===== src/rtl/rst_seq_pkg.sv =====
// Shared types and helpers for the sequenced reset release block.
// Optional feature macro used by the top: RST_SEQ_SWRST_EN (software restart request).
package rst_seq_pkg;

   // Sequencer states: waiting for the synchronizer, releasing channels, finished.
   typedef enum logic [1:0] {
      HOLD    = 2'd0,
      RELEASE = 2'd1,
      DONE    = 2'd2
   } state_e;

   // Width of the release counter: it must hold values 0 .. num_ch*dly_cyc.
   function automatic int cnt_width(input int num_ch, input int dly_cyc);
      int w;
      w = $clog2(num_ch * dly_cyc + 1);
      return (w < 1) ? 1 : w;
   endfunction

endpackage


===== src/rtl/rst_sync_chain.sv =====
// Reset synchronizer: shifts a constant 1 through NUM_STAGES flops that are
// cleared asynchronously by reset, so sync_ok rises synchronously to clk.
module rst_sync_chain
   import rst_seq_pkg::*;
#(
   parameter int NUM_STAGES = 2
) (
   input  logic clk,
   input  logic reset,
   output logic sync_ok
);

   logic [NUM_STAGES-1:0] stage_q;

   // Shift register of ones, cleared on reset assertion.
   always_ff @(posedge clk or negedge reset) begin
      if (!reset) begin
         stage_q <= '0;
      end else begin
         stage_q <= {stage_q[NUM_STAGES-2:0], 1'b1};
      end
   end

   assign sync_ok = stage_q[NUM_STAGES-1];

endmodule


===== src/rtl/rst_seq_sync.sv =====
// Sequenced reset release: after the asynchronous reset is synchronized,
// releases NUM_CH active-low channel resets one by one, DLY_CYC clocks apart,
// then raises rst_done together with the last channel.
// Optional macro RST_SEQ_SWRST_EN adds the synchronous sw_rst_req input that
// drops all channels and restarts the sequence without touching the synchronizer.
//
// Timing reference: T0 is the edge at which the sequence starts. On a cold
// start T0 is the edge at which sync_ok itself rises, which the FSM can only
// observe one edge later; the counter therefore tracks "edges elapsed since T0"
// and is loaded with 1 in that case. After a software restart sync_ok is
// already high, so the leaving edge is T0 itself and the counter loads 0.
module rst_seq_sync
   import rst_seq_pkg::*;
#(
   parameter int NUM_STAGES = 2,
   parameter int NUM_CH     = 3,
   parameter int DLY_CYC    = 4
) (
   input  logic              clk,
   input  logic              reset,
`ifdef RST_SEQ_SWRST_EN
   input  logic              sw_rst_req,
`endif
   output logic [NUM_CH-1:0] SYNC_RST,
   output logic              rst_done
);

   localparam int               CNT_W     = cnt_width(NUM_CH, DLY_CYC);
   localparam logic [CNT_W-1:0] CNT_TOTAL = CNT_W'(NUM_CH * DLY_CYC);

   logic              sync_ok;
   logic              sw_req_s;
   logic              cold_s;
   logic [CNT_W-1:0]  cnt_lead_s;

   state_e            state_q, state_d;
   logic [CNT_W-1:0]  cnt_q, cnt_d;
   logic [NUM_CH-1:0] sync_rst_q, sync_rst_d;
   logic              rst_done_q, rst_done_d;

   rst_sync_chain #(
      .NUM_STAGES (NUM_STAGES)
   ) u_sync (
      .clk     (clk),
      .reset   (reset),
      .sync_ok (sync_ok)
   );

`ifdef RST_SEQ_SWRST_EN
   logic sw_prev_q;

   // Remember whether the previous edge carried a software request; if it did
   // not, a sync_ok seen now rose at that previous edge (cold start).
   always_ff @(posedge clk or negedge reset) begin
      if (!reset) begin
         sw_prev_q <= 1'b0;
      end else begin
         sw_prev_q <= sw_rst_req;
      end
   end

   assign sw_req_s = sw_rst_req;
   assign cold_s   = ~sw_prev_q;
`else
   assign sw_req_s = 1'b0;
   assign cold_s   = 1'b1;
`endif

   // Elapsed-edge count loaded when leaving HOLD: 1 on a cold start, 0 after a software restart.
   assign cnt_lead_s = CNT_W'(cold_s);

   // Next-state, counter and output computation for the release sequencer.
   always_comb begin
      state_d    = state_q;
      cnt_d      = cnt_q;
      sync_rst_d = sync_rst_q;
      rst_done_d = rst_done_q;

      if (sw_req_s) begin
         state_d    = HOLD;
         cnt_d      = '0;
         sync_rst_d = '0;
         rst_done_d = 1'b0;
      end else begin
         case (state_q)
            HOLD: begin
               if (sync_ok) begin
                  cnt_d   = cnt_lead_s;
                  state_d = (cnt_d == CNT_TOTAL) ? DONE : RELEASE;
               end else begin
                  cnt_d   = '0;
                  state_d = HOLD;
               end
            end
            RELEASE: begin
               if (cnt_q != CNT_TOTAL) begin
                  cnt_d = cnt_q + CNT_W'(1);
               end else begin
                  cnt_d = cnt_q;
               end
               state_d = (cnt_d == CNT_TOTAL) ? DONE : RELEASE;
            end
            DONE: begin
               cnt_d   = cnt_q;
               state_d = DONE;
            end
            default: begin
               cnt_d   = '0;
               state_d = HOLD;
            end
         endcase

         if (state_d != HOLD) begin
            // Channel k is released once DLY_CYC*(k+1) edges have elapsed since T0.
            for (int k = 0; k < NUM_CH; k++) begin
               sync_rst_d[k] = (cnt_d >= CNT_W'((k + 1) * DLY_CYC));
            end
            rst_done_d = (state_d == DONE);
         end else begin
            sync_rst_d = '0;
            rst_done_d = 1'b0;
         end
      end
   end

   // Sequencer state, counter and registered outputs, cleared asynchronously by reset.
   always_ff @(posedge clk or negedge reset) begin
      if (!reset) begin
         state_q    <= HOLD;
         cnt_q      <= '0;
         sync_rst_q <= '0;
         rst_done_q <= 1'b0;
      end else begin
         state_q    <= state_d;
         cnt_q      <= cnt_d;
         sync_rst_q <= sync_rst_d;
         rst_done_q <= rst_done_d;
      end
   end

   assign SYNC_RST = sync_rst_q;
   assign rst_done = rst_done_q;

endmodule


===== config.mk =====
export PLATFORM = asap7
export DESIGN_NAME = rst_seq_sync
export DESIGN_NICKNAME = d
export VERILOG_FILES = /design/src/rtl/rst_seq_pkg.sv /design/src/rtl/rst_sync_chain.sv /design/src/rtl/rst_seq_sync.sv
export SDC_FILE = /design/constraint.sdc
export NUM_CORES = 1
export LEC_CHECK = 0
export BUFFER_PORTS_ARGS = -buffer_cell BUFx3_ASAP7_75t_R
export CAP_MARGIN = 20
export CORE_AREA = 1 1 5.1 5.3
export CORNER = WC
export CTS_BUF_LIST = BUFx16f_ASAP7_75t_R
export CTS_CLUSTER_SIZE = 16
export DETAILED_ROUTE_END_ITERATION = 12
export DIE_AREA = 0 0 6.1 6.3
export PLACE_DENSITY = 0.77
export SLEW_MARGIN = 20
export SYNTH_ARGS = -nofsm -noshare
export SYNTH_HDL_FRONTEND = slang
export SYNTH_SLANG_ARGS = --single-unit

===== constraint.sdc =====
# times in ps, capacitances in fF
create_clock -name clk -period 310 [get_ports clk]
set_clock_uncertainty 5 [all_clocks]
set_input_delay 62 -clock clk [delete_from_list [all_inputs] [get_ports clk]]
set_output_delay 62 -clock clk [all_outputs]
set_load 0.5 [all_outputs]

[Word-level counts from Yosys, hierarchy flattened]
Cells that the tools add are included.
Cells by class
  add/sub/neg operators: 1
  equality and inequality tests: 5
  muxes and demuxes: 9
  reductions and logical operators: 2
  magnitude comparators: 3
Operator list (count)
  $pmux 4 s3: 1
  $ge 4x4->1 const B: 2
  $mux 4: 2
  $pmux 2 s3: 1
  $add 4x1->4 const B: 1
  $eq 2x2->1 const B: 2
  $eq 4x4->1 const B: 1
  $ge 4x3->1 const B: 1
  $ne 4x4->1 const B: 1
  $mux 1: 3
  $mux 3: 1
  $eq 2x1->1 const B: 1
  $logic_not 2->1: 1
  $mux 2: 1
  $reduce_bool 2->1: 1
Word-level totals
  output and inout bits: 4
  register bits after elaboration: 12
  bits of input ports: 2
  word-level logic and storage cells: 25

[Depth between registers and ports, before layout]
Gate-level depths: netlist of run 1.
  depth in word-level cells: 8
  depth in mapped cells: 5
  depth with buffers taken out: 4

[Modules after synthesis]
A second synthesis of run 1 with hierarchy kept.
Second synthesis, totals
  cell total of the unflattened synthesis: 50
  area, all modules: 7.596 sq um
By module, submodules not included
  rst_seq_sync: instances 1, area an instance 6.648 sq um, cells an instance 45, seq. area each 3.033 sq um
  rst_sync_chain: instances 1, area an instance 0.948 sq um, cells an instance 5, seq. area each 0.758 sq um

[Worst setup path after synthesis of run 1]
OpenSTA, ideal clock, no wires.
  path kind: register -> register
  start point: register cnt_q[2]
  end point: register state_q[0]
  slack: -11.3 ps
  required time: 271.7 ps
  path buffers: 1
  arrival: 283.0 ps
  period minus slack after synthesis: 321.3 ps
  stages on the path, launching flop included: 6
  setup time: 33.3 ps
  path through: DFFASRHQNx1 > INVx3 > AND2x2 > AOI22x1 > OA211x2 > BUFx2
On the way
  word-level cells in the longest chain between the ends: 6
  elaborated cells on any way between the ends: 7
  those cells by class: add/sub (1); eq/ne (2); mux (4)
Ends and longest elaborated chain
  start: declaration: line rst_seq_sync.sv:37  | logic [CNT_W-1:0] cnt_q, cnt_d;
  start signal: assignment: line rst_seq_sync.sv:135  | cnt_q <= cnt_d;
  $add 4x1->4 or $ne 4x4->1 (tied branches): line rst_seq_sync.sv:97, rst_seq_sync.sv:96
  $mux 4 (*): line rst_seq_sync.sv:96  | if (cnt_q != CNT_TOTAL) begin
  $mux 4 (*): line rst_seq_sync.sv:85  | case (state_q)
  $eq 4x4->1 (*): line rst_seq_sync.sv:101  | state_d = (cnt_d == CNT_TOTAL) ? DONE : RELEASE;
  $mux 2 (*): line rst_seq_sync.sv:101
  $pmux 2 s3 (*): line rst_seq_sync.sv:85
  named net state_d[0]: line rst_seq_sync.sv:36  | state_e state_q, state_d;
  end signal: assignment: line rst_seq_sync.sv:134  | state_q <= state_d;
  end: declaration: line rst_seq_sync.sv:36
The timed path passes the listed nets; every way through them passes the cells marked *. The select of a mux whose other input is x is not followed.

==> results of run 1 <==
==> metrics by stage <==
step	hold WS (ps)	cells	worst slack (ps)	TNS, ps
after floorplan	28.75	59	-7.671	-7.671
after global placement	56.36	94	23.57	0
after detailed placement	56.54	94	22.62	0
after CTS	7.277	99	24.58	0
after global routing	7.856	99	14.64	0
final	6.489	99	23.09	0
==> sequential cells by signal, indices dropped and copies added (netlist names) <==
signal	count
state_q	1
SYNC_RST	3
cnt_q	3
rst_done	1
u_sync.stage_q	2
==> Yosys cell counts, drive strengths merged <==
cell	number
AND2	2
AND3	1
AO21	3
AOI21	2
AOI211	1
AOI22	1
BUF	5
DFFASRHQN	10
INV	6
NAND2	2
NOR2	4
OA211	2
OAI21	1
OAI22	3
OR2	2
OR3	1
TIEHI	1
XNOR2	2
==> worst max-delay path by stage <==
stage	start	end	slack, ps
global route	rst_done	SYNC_RST[1]	15
finish	rst_done	SYNC_RST[1]	23
CTS	rst_done	SYNC_RST[1]	25
global placement	rst_done	SYNC_RST[1]	24
floorplan	cnt_q[2]	state_q[0]	-8
detailed placement	rst_done	SYNC_RST[1]	23
==> cell families after synthesis <==
kind of cell	count (synthesis)	share of synthesized area, %
compound gates	13	20.68
xor+xnor	2	4.323
buf+inv	11	9.774
flops	10	48.87
other cells	1	0.5639
simple gates	12	15.79
==> power by group through the flow <==
stage | Sequential, mW | Combinational [mW] | Clock, mW
CTS | 0.0499 | 0.0819 | 0.0658
detailed placement | 0.0515 | 0.0778 | 0
global route | 0.0504 | 0.0854 | 0.0670
global placement | 0.0514 | 0.0773 | 0
floorplan | 0.0512 | 0.0690 | 0
finish | 0.0499 | 0.0811 | 0.0657
==> worst max-delay path: cells and delay by family (launching register included) <==
kind	cells	cell delay [ps]
and+or+nand+nor	1	50
buffers and inverters	1	31
DFF	1	95
AOI/OAI and AO/OA	2	71
==> per-layer routing <==
layer	track usage [%]	vias up
M1	-	185
M2	8.473	273
M3	7.242	17
M4	2.294	7
M5	3.482	0
M6	0	0
M7	0	-
==> final cells by class <==
type	instances	share of cell area (%)
sequential	10	35.81
multi-input combinational	27	30.44
clock buffer	3	9.091
timing repair buffer	12	8.953
tap	30	8.264
tie	11	4.545
inverter	6	2.893
==> results.md, run 1 <==
- Clk pwr share: ~33%
- Hold Path Class: in -> async
- Reg2reg end: SYNC_RST[1]
- Io pins: 6
- CTS Hold Bufs: 0
- Vias post-DR: a little under 500
- Synth cell types: 26
- Synthesis warning total: 1
- Critical Path End Type: flop
- Port Buf Inserts: 5
- Main area contributors after synthesis: DFFASRHQNx1 (49%), OAI22x1 (5.6%), AO21x1 (3.4%), NOR2x1 (3.4%), AOI21x1 (3.0%)
- Avg Inst Size Synth: around 0.16 um^2
- Nets: 73
- First-pass GRT wire length: ~190 um
- Std cell rows: 15
- Status: complete, no violations
- Worst r2r src: rst_done
- Top Metal Used: M5
- N_diodes: 0
- Post-layout util: ~65%
- Tcrit/Tclk final: between 90% and 100%
- Cell taking the most area after synthesis: DFFASRHQNx1
- Total wire length: 109 um
- Leak Pwr: roughly 110 nW
- Critical path cell sequence: INVx2 > OR2x2 > AO21x1 > OAI22x1
- R2R setup slack: about 23 ps
- Vias/cell: 4.869
- Die Ht: around 6.3 um
- Area of the multi-input gates: between 3 and 4 um^2
- Worst-path clk slew: about 11 ps
- Sequential fraction of the synthesis area: 48.87%
- Max-slew violations: 0
- Largest net degree at the start of global routing: 11
- Max VDD drop: between 0.005 and 0.006 V
- Slowest stage delay, CP: about 95 ps
- Min Tclk post-route: approximately 290 ps
- M3 WL: about 53 um
- GPL Wtd Cong: ~0.46
- CP required: 318 ps
- Switching Share: slightly above 30%
- DIE WIDTH: around 6.1 um
- Placed inst area: around 9.5 um^2
- Worst Tran Pin Value: slightly above 70 ps
- Filler cell count: between 80 and 90
- Dpl hpwl: ~83 um
- Die ar.: about 38 um^2
- Synth Cell Area: slightly below 8 um^2
- Worst skew pair latency: between 40 and 50 ps
- M2 wire length: between 40 and 50 um
- RSZ-0062 raised after global routing: no
- Combinational share of power: 41.2%
- 1st-iter DRT viols: 0
- H-tree Lvls: 1
- Total Routing Usage GR: ~4.3%
- Setup bufs post-CTS: 2
- Max_cap viols: 0
- Final hold violations: 0
- Switch Pwr: ~0.06 mW
- Setup CP Type: reg -> reg
- Area delta synth->final: 36.46%
- Pwr/cell area: approximately 19000 nW/um^2
- Post-synth top area share: between 40% and 50%
- CP Launch Type: flop
- Part of the power in registers: about a quarter
- Synthesized flop and latch total: 10
- Highest clock rate: 3485 MHz
- Max Buffers Root-to-Sink: 2
- Register area: 3.791 um^2
- Crit path DAT: 295 ps
- Share of layout cells above drive strength 1: between 30% and 40%
- Avg WL per Cell: 1.101 um
- Initial core utilization: between 40% and 50%
- CTS tree: built
- # DRC: 0
- Total global routing overflow: 0
- Post-Syn Instances: between 40 and 50
- Slowest-stage cell, CP: DFFASRHQNx1
- R2r worst-path depth: 4
- Total power: just under 0.2 mW
- Post-route ant nets: 0
- Setup violations, final: 0
- Clock sink count: 10
- Most common cell after layout, fill and taps aside: TIEHIx1
- Power Internal: approximately 0.14 mW
- Vias in the first global route: 416
- M4 wire len: 8 um
- Root buffer cell: BUFx16f
- Final Instance Area: around 11 um^2
- Most frequent cells in the layout: TIEHIx1 (11), DFFASRHQNx1 (10), BUFx2 (7), BUFx3 (5), INVx1 (4)
- CP max FO: 5
- Drt first pass iters: 1
- Total CTS buffers: 3
- PostCTS Resize Cnt: 0
- Worst slew margin: 78.01%
- Total core area: 16.40 um^2
(Power assumes the default switching activity.)
==> run 2: changes to the inputs <==
- PLACE_DENSITY: 0.77 -> 0.75
- clock period: 310 -> 270 ps (I/O delays scaled with it)
==> run 2 against run 1 <==
Net effect:
- fmax decreased by 0.20%
- cell count increased by 13%
- sequential share of layout area decreased by 3.9 points
- flip-flop and latch count unchanged
- critical path depth unchanged
- power increased by 28%
- highest routed layer unchanged
- setup slack got worse by 41 ps
- utilization increased by 7.9 points
- the flow now finishes with violations (setup timing)
- largest power group unchanged
- die area unchanged
- design area increased by 12%
==> results.md, run 2 (synthesis results as in run 1) <==
- Critical path cell sequence: NOR2x2 > XNOR2x1 > OAI22x1 > AND2x4
- Slowest-stage cell, CP: DFFASRHQNx1
- Vias post-DR: between 500 and 600
- Max VDD drop: ~0.0094 V
- Min Tclk post-route: around 290 ps
- CP required: around 280 ps
- Max-slew violations: 0
- Combinational share of power: 45.5%
- # DRC: 0
- Post-layout util: about 72%
- RSZ-0062 raised after global routing: yes
- Total core area: ~16 um^2
- Total wire length: 135 um
- Die Ht: 6.300 um
- Vias/cell: between 4 and 5
- Sum Neg Setup Slack: -53.81 ps
- Tcrit/Tclk final: 106.5%
- Worst slew margin: about three quarters
- Switching Share: 30.98%
- Clk pwr share: a little under a third
- Leak Pwr: roughly 140 nW
- Total global routing overflow: 0
- Port Buf Inserts: 5
- 1st-iter DRT viols: 12
- Slowest stage delay, CP: 109 ps
- Avg WL per Cell: roughly 1.2 um
- Setup ws final: -17.50 ps
- Total CTS buffers: 3
- Io pins: 6
- Drt first pass iters: 3
- Critical Path End Type: flop
- Initial core utilization: a little under half
- Worst Tran Pin Value: roughly 82 ps
- Filler cell count: 76
- GPL Wtd Cong: ~0.47
- Power Internal: between 0.15 and 0.2 mW
- N_diodes: 0
- Setup CP Type: reg -> reg
- Dpl hpwl: about 95 um
- Max Buffers Root-to-Sink: 2
- Largest net degree at the start of global routing: 11
- Die ar.: approximately 38 um^2
- CP Launch Type: flop
- Max_cap viols: 0
- Total power: 0.2515 mW
- Most frequent cells in the layout: TIEHIx1 (11), BUFx2 (11), DFFASRHQNx1 (10), BUFx3 (9), BUFx6f (4)
- Nets: 85
- CTS tree: built
- Hold Path Class: in -> async
- Setup violations, final: 6
- H-tree Lvls: 1
- Clock sink count: 10
- DIE WIDTH: 6.100 um
- Area delta synth->final: 53.19%
- Switch Pwr: between 0.07 and 0.08 mW
- Vias in the first global route: between 500 and 600
- Root buffer cell: BUFx16f
- Total Routing Usage GR: 5.114%
- CP max FO: 4
- Pwr/cell area: 21160 nW/um^2
- Failing checks: setup timing
- First-pass GRT wire length: 230 um
- Post-route ant nets: 0
- Status: finished with violations
- Part of the power in registers: between 20% and 30%
- Crit path DAT: about 300 ps
- Highest clock rate: approximately 3500 MHz
- Worst-path clk slew: approximately 11 ps
- Std cell rows: 15
- Final hold violations: 0
- Share of layout cells above drive strength 1: between 40 and 50%
- Worst skew pair latency: between 40 and 50 ps
## run 2: stage by stage
step | area [um^2] | std cells | worst slack (ps) | hold WS [ps]
after detailed placement | 10.21 | 103 | -18.46 | 48.54
after floorplan | 8.325 | 59 | -46.09 | 20.75
after global routing | 11.88 | 112 | -21.61 | 23.42
after CTS | 11.80 | 111 | -18.58 | 21.95
final | 11.88 | 112 | -17.50 | 21.85
after global placement | 10.21 | 103 | -9.429 | 48.28
## run 2: power groups by stage
stage	Clock, mW	Sequential [mW]	Combinational (mW)
2_1_floorplan	0	0.0590	0.0799
3_3_place_gp	0	0.0599	0.100
3_5_place_dp	0	0.0604	0.101
4_1_cts	0.0780	0.0587	0.113
5_1_grt	0.0795	0.0599	0.120
6_report	0.0778	0.0592	0.114
## run 2: final cells by class
type / instances / area, um^2 / share of cell area, %
clock buffers: 3 / 0.9623 / 8.098
clock inverters: 1 / 0.05832 / 0.4908
inverters: 6 / 0.3208 / 2.699
multi-input cells: 27 / 3.222 / 27.12
flip-flops and latches: 10 / 3.791 / 31.90
well taps: 30 / 0.8748 / 7.362
tie cells: 11 / 0.4811 / 4.049
repair buffers: 24 / 2.172 / 18.28
## run 2: path summary, 6_finish.rpt
check | start | end | slack (ps) | cells after the start
max | cnt_q[1] | SYNC_RST[2] | -17 | 4
min | reset | SYNC_RST[2] | 22 | 2
max reg2reg | cnt_q[1] | SYNC_RST[2] | -17 | 4
min reg2reg | u_sync.stage_q[0] | u_sync.stage_q[1] | 65 | 1
max in group asynchronous | reset | SYNC_RST[1] | 223 | 2
min in group clk | u_sync.stage_q[0] | u_sync.stage_q[1] | 65 | 1
## run 2: critical path, delay by kind of cell (launching register included)
family / cells / cell delay, ps
DFF: 1 / 109
and+or+nand+nor: 2 / 76
xor gates and xnor gates: 1 / 39
AOI/OAI and AO/OA: 1 / 28
## run 2: repair_timing
item                                   4_1_cts  5_1_grt
hold buffers                                 1        0
endpoints found under the hold margin       10        0
setup endpoints to repair                    9        9
setup buffers                                3        1
gates resized for setup                      7        1
pin swaps                                    4        2
## run 2: layer usage
layer,vias to the layer above,GRT usage [%],routed length [um]
M6,0,0,0
M7,-,0,0
M4,6,1.720,7
M3,16,9.845,73
M5,0,3.264,6
M2,285,10.31,48
M1,210,-,-
==> run 3: changes to the inputs <==
- CORE_AREA: 1 1 5.1 5.3 -> unset
- CORE_MARGIN: unset -> 1
- CORE_UTILIZATION: unset -> 34
- DIE_AREA: 0 0 6.1 6.3 -> unset
- PLACE_DENSITY: 0.75 -> 0.62
==> run 3 against run 2 <==
Net effect:
- the flow still finishes with violations (setup timing)
- global-route usage is 0.76 points lower
- non-clock buffer count is 1 higher
- clock power is 3.1% lower
- hold slack better by 0.50 ps
- die area is 19% higher
- fmax is 0.82% higher
- combinational power hardly changed
- register-to-register slack better by 2 ps
- cell count is 3.6% higher
- sequential power is 0.8% lower
- power is 1.7% lower
- largest power group unchanged
==> results.md, run 3 (synthesis results as in run 1) <==
- Status: finished with violations
- Failing checks: setup timing
- Total core area: between 20 and 25 um^2
- Die Ht: roughly 6.8 um
- Most common cell after layout, fill and taps aside: BUFx2
- Worst skew pair latency: 48 ps
- Worst slew margin: approximately 74%
- Std cell rows: 17
- Total global routing overflow: 0
- Critical Path End Type: flop
- Hold Path Class: in -> async
- Worst-path clk slew: between 10 and 15 ps
- Final hold violations: 0
- Clk pwr share: 30.5%
- Drt first pass iters: 2
- GPL Wtd Cong: roughly 0.46
- Combinational share of power: 45.7%
- Slowest stage delay, CP: between 100 and 150 ps
- CP required: 282 ps
- Part of the power in registers: 23.8%
- Port Buf Inserts: 5
- Placed Cells: 106
- Switching Share: around 30%
- Total Routing Usage GR: roughly 4.4%
- Avg WL per Cell: ~1.1 um
- Max_cap viols: 0
- Post-route ant nets: 0
- Setup violations, final: 5
- Vias post-DR: 528
- Vias in the first global route: ~530
- Nets: 86
- Placed inst area: between 10 and 15 um^2
- R2r worst-path depth: 4
- H-tree Lvls: 1
- Switch Pwr: 0.07511 mW
- Post-layout util: approximately 55%
- Power Internal: about 0.17 mW
- Die ar.: around 46 um^2
- Clock sink count: 10
- CTS tree: built
- Dpl hpwl: roughly 92 um
- Max Buffers Root-to-Sink: 2
- N_diodes: 0
- # DRC: 0
- Slowest-stage cell, CP: DFFASRHQNx1
- Worst Tran Pin Value: 82.70 ps
- Pwr/cell area: around 21000 nW/um^2
- Setup CP Type: reg -> reg
- Total power: 0.2471 mW
- Io pins: 6
- Highest clock rate: approximately 3500 MHz
- Max VDD drop: 0.01028 V
- Critical path cell sequence: NOR2x2 > XNOR2x1 > OAI22x1 > AND2x4
- First-pass GRT wire length: about 230 um
- Sum Neg Setup Slack: -38.82 ps
- Total CTS buffers: 3
- Largest net degree at the start of global routing: 11
- Tcrit/Tclk final: 105.6%
- Most frequent cells in the layout: BUFx2 (13), TIEHIx1 (11), DFFASRHQNx1 (10), BUFx3 (10)
- Hold WS: ~22 ps
- Root buffer cell: BUFx16f
- 1st-iter DRT viols: 1
- Final Non-Filler Cells: 116
- DIE WIDTH: a little under 7 um
- Initial core utilization: around 36%
- Final Instance Area: about 12 um^2
- Total wire length: around 130 um
- Share of layout cells above drive strength 1: between 40% and 50%
- CP max FO: 4
- RSZ-0062 raised after global routing: yes
- Crit path DAT: about 300 ps
- Leak Pwr: 134.2 nW
- CP Launch Type: flop
- Vias/cell: 4.552
- Setup ws final: -15.17 ps
- Pre-CTS setup slack: -15.98 ps
- Area delta synth->final: 53.19%
- R2R setup slack: -15 ps
- Min Tclk post-route: 285.2 ps
- Max-slew violations: 0
run 3: cell count changes in the layout (fill, tap and decap cells not counted):
cell / before / now
BUFx2: 11 / 13
BUFx3: 9 / 10
INVx2: 3 / 2
BUFx6f: 4 / 2
run 3: final timing paths:
kind | startpoint | to
max | cnt_q[1] | SYNC_RST[2]
min | reset | u_sync.stage_q[1]
max reg2reg | cnt_q[1] | SYNC_RST[2]
min reg2reg | u_sync.stage_q[0] | u_sync.stage_q[1]
max in group asynchronous | reset | SYNC_RST[2]
min in group clk | u_sync.stage_q[0] | u_sync.stage_q[1]
run 3: power groups by stage:
stage | logic (mW) | registers (mW) | clock network (mW)
after global routing | 0.119 | 0.0596 | 0.0780
final | 0.113 | 0.0587 | 0.0754
after global placement | 0.0997 | 0.0606 | 0
after floorplan | 0.0799 | 0.0590 | 0
after CTS | 0.110 | 0.0586 | 0.0763
after detailed placement | 0.100 | 0.0608 | 0
run 3: what timing repair did:
| item | 4_1_cts | 5_1_grt |
|---|---|---|
| gates resized for setup | 3 | 3 |
| hold buffers | 1 | 0 |
| cloned | 0 | 0 |
| endpoints found under the hold margin | 5 | 0 |
| pin swaps | 6 | 2 |
| endpoints found under the setup margin | 8 | 9 |
| setup buffers | 4 | 2 |
run 3: final cells by class:
class | instances | area [um^2]
Clock buffer | 3 | 0.9623
Fill cell | 104 | 9.681
Inverter | 6 | 0.3208
Multi-Input combinational cell | 27 | 3.222
Sequential cell | 10 | 3.791
Tap cell | 34 | 0.9914
Tie cell | 11 | 0.4811
Timing Repair Buffer | 25 | 2.114
run 3: per-layer routing:
layer	wire length [um]	vias to the layer above	share of wire [%]	track usage (%)
M4	6	7	4.8	2.117
M7	0	-	0	0
M3	65	18	52	8.571
M6	0	0	0	0
M5	7	0	5.6	2.759
M2	45	292	36	8.056
M1	-	211	-	-
run 3: critical path, delay by kind of cell, from the launching register on:
kind	cells	cell delay, ps
DFF	1	110
and+or+nand+nor	2	71
xor gates and xnor gates	1	39
AOI/OAI and AO/OA	1	28
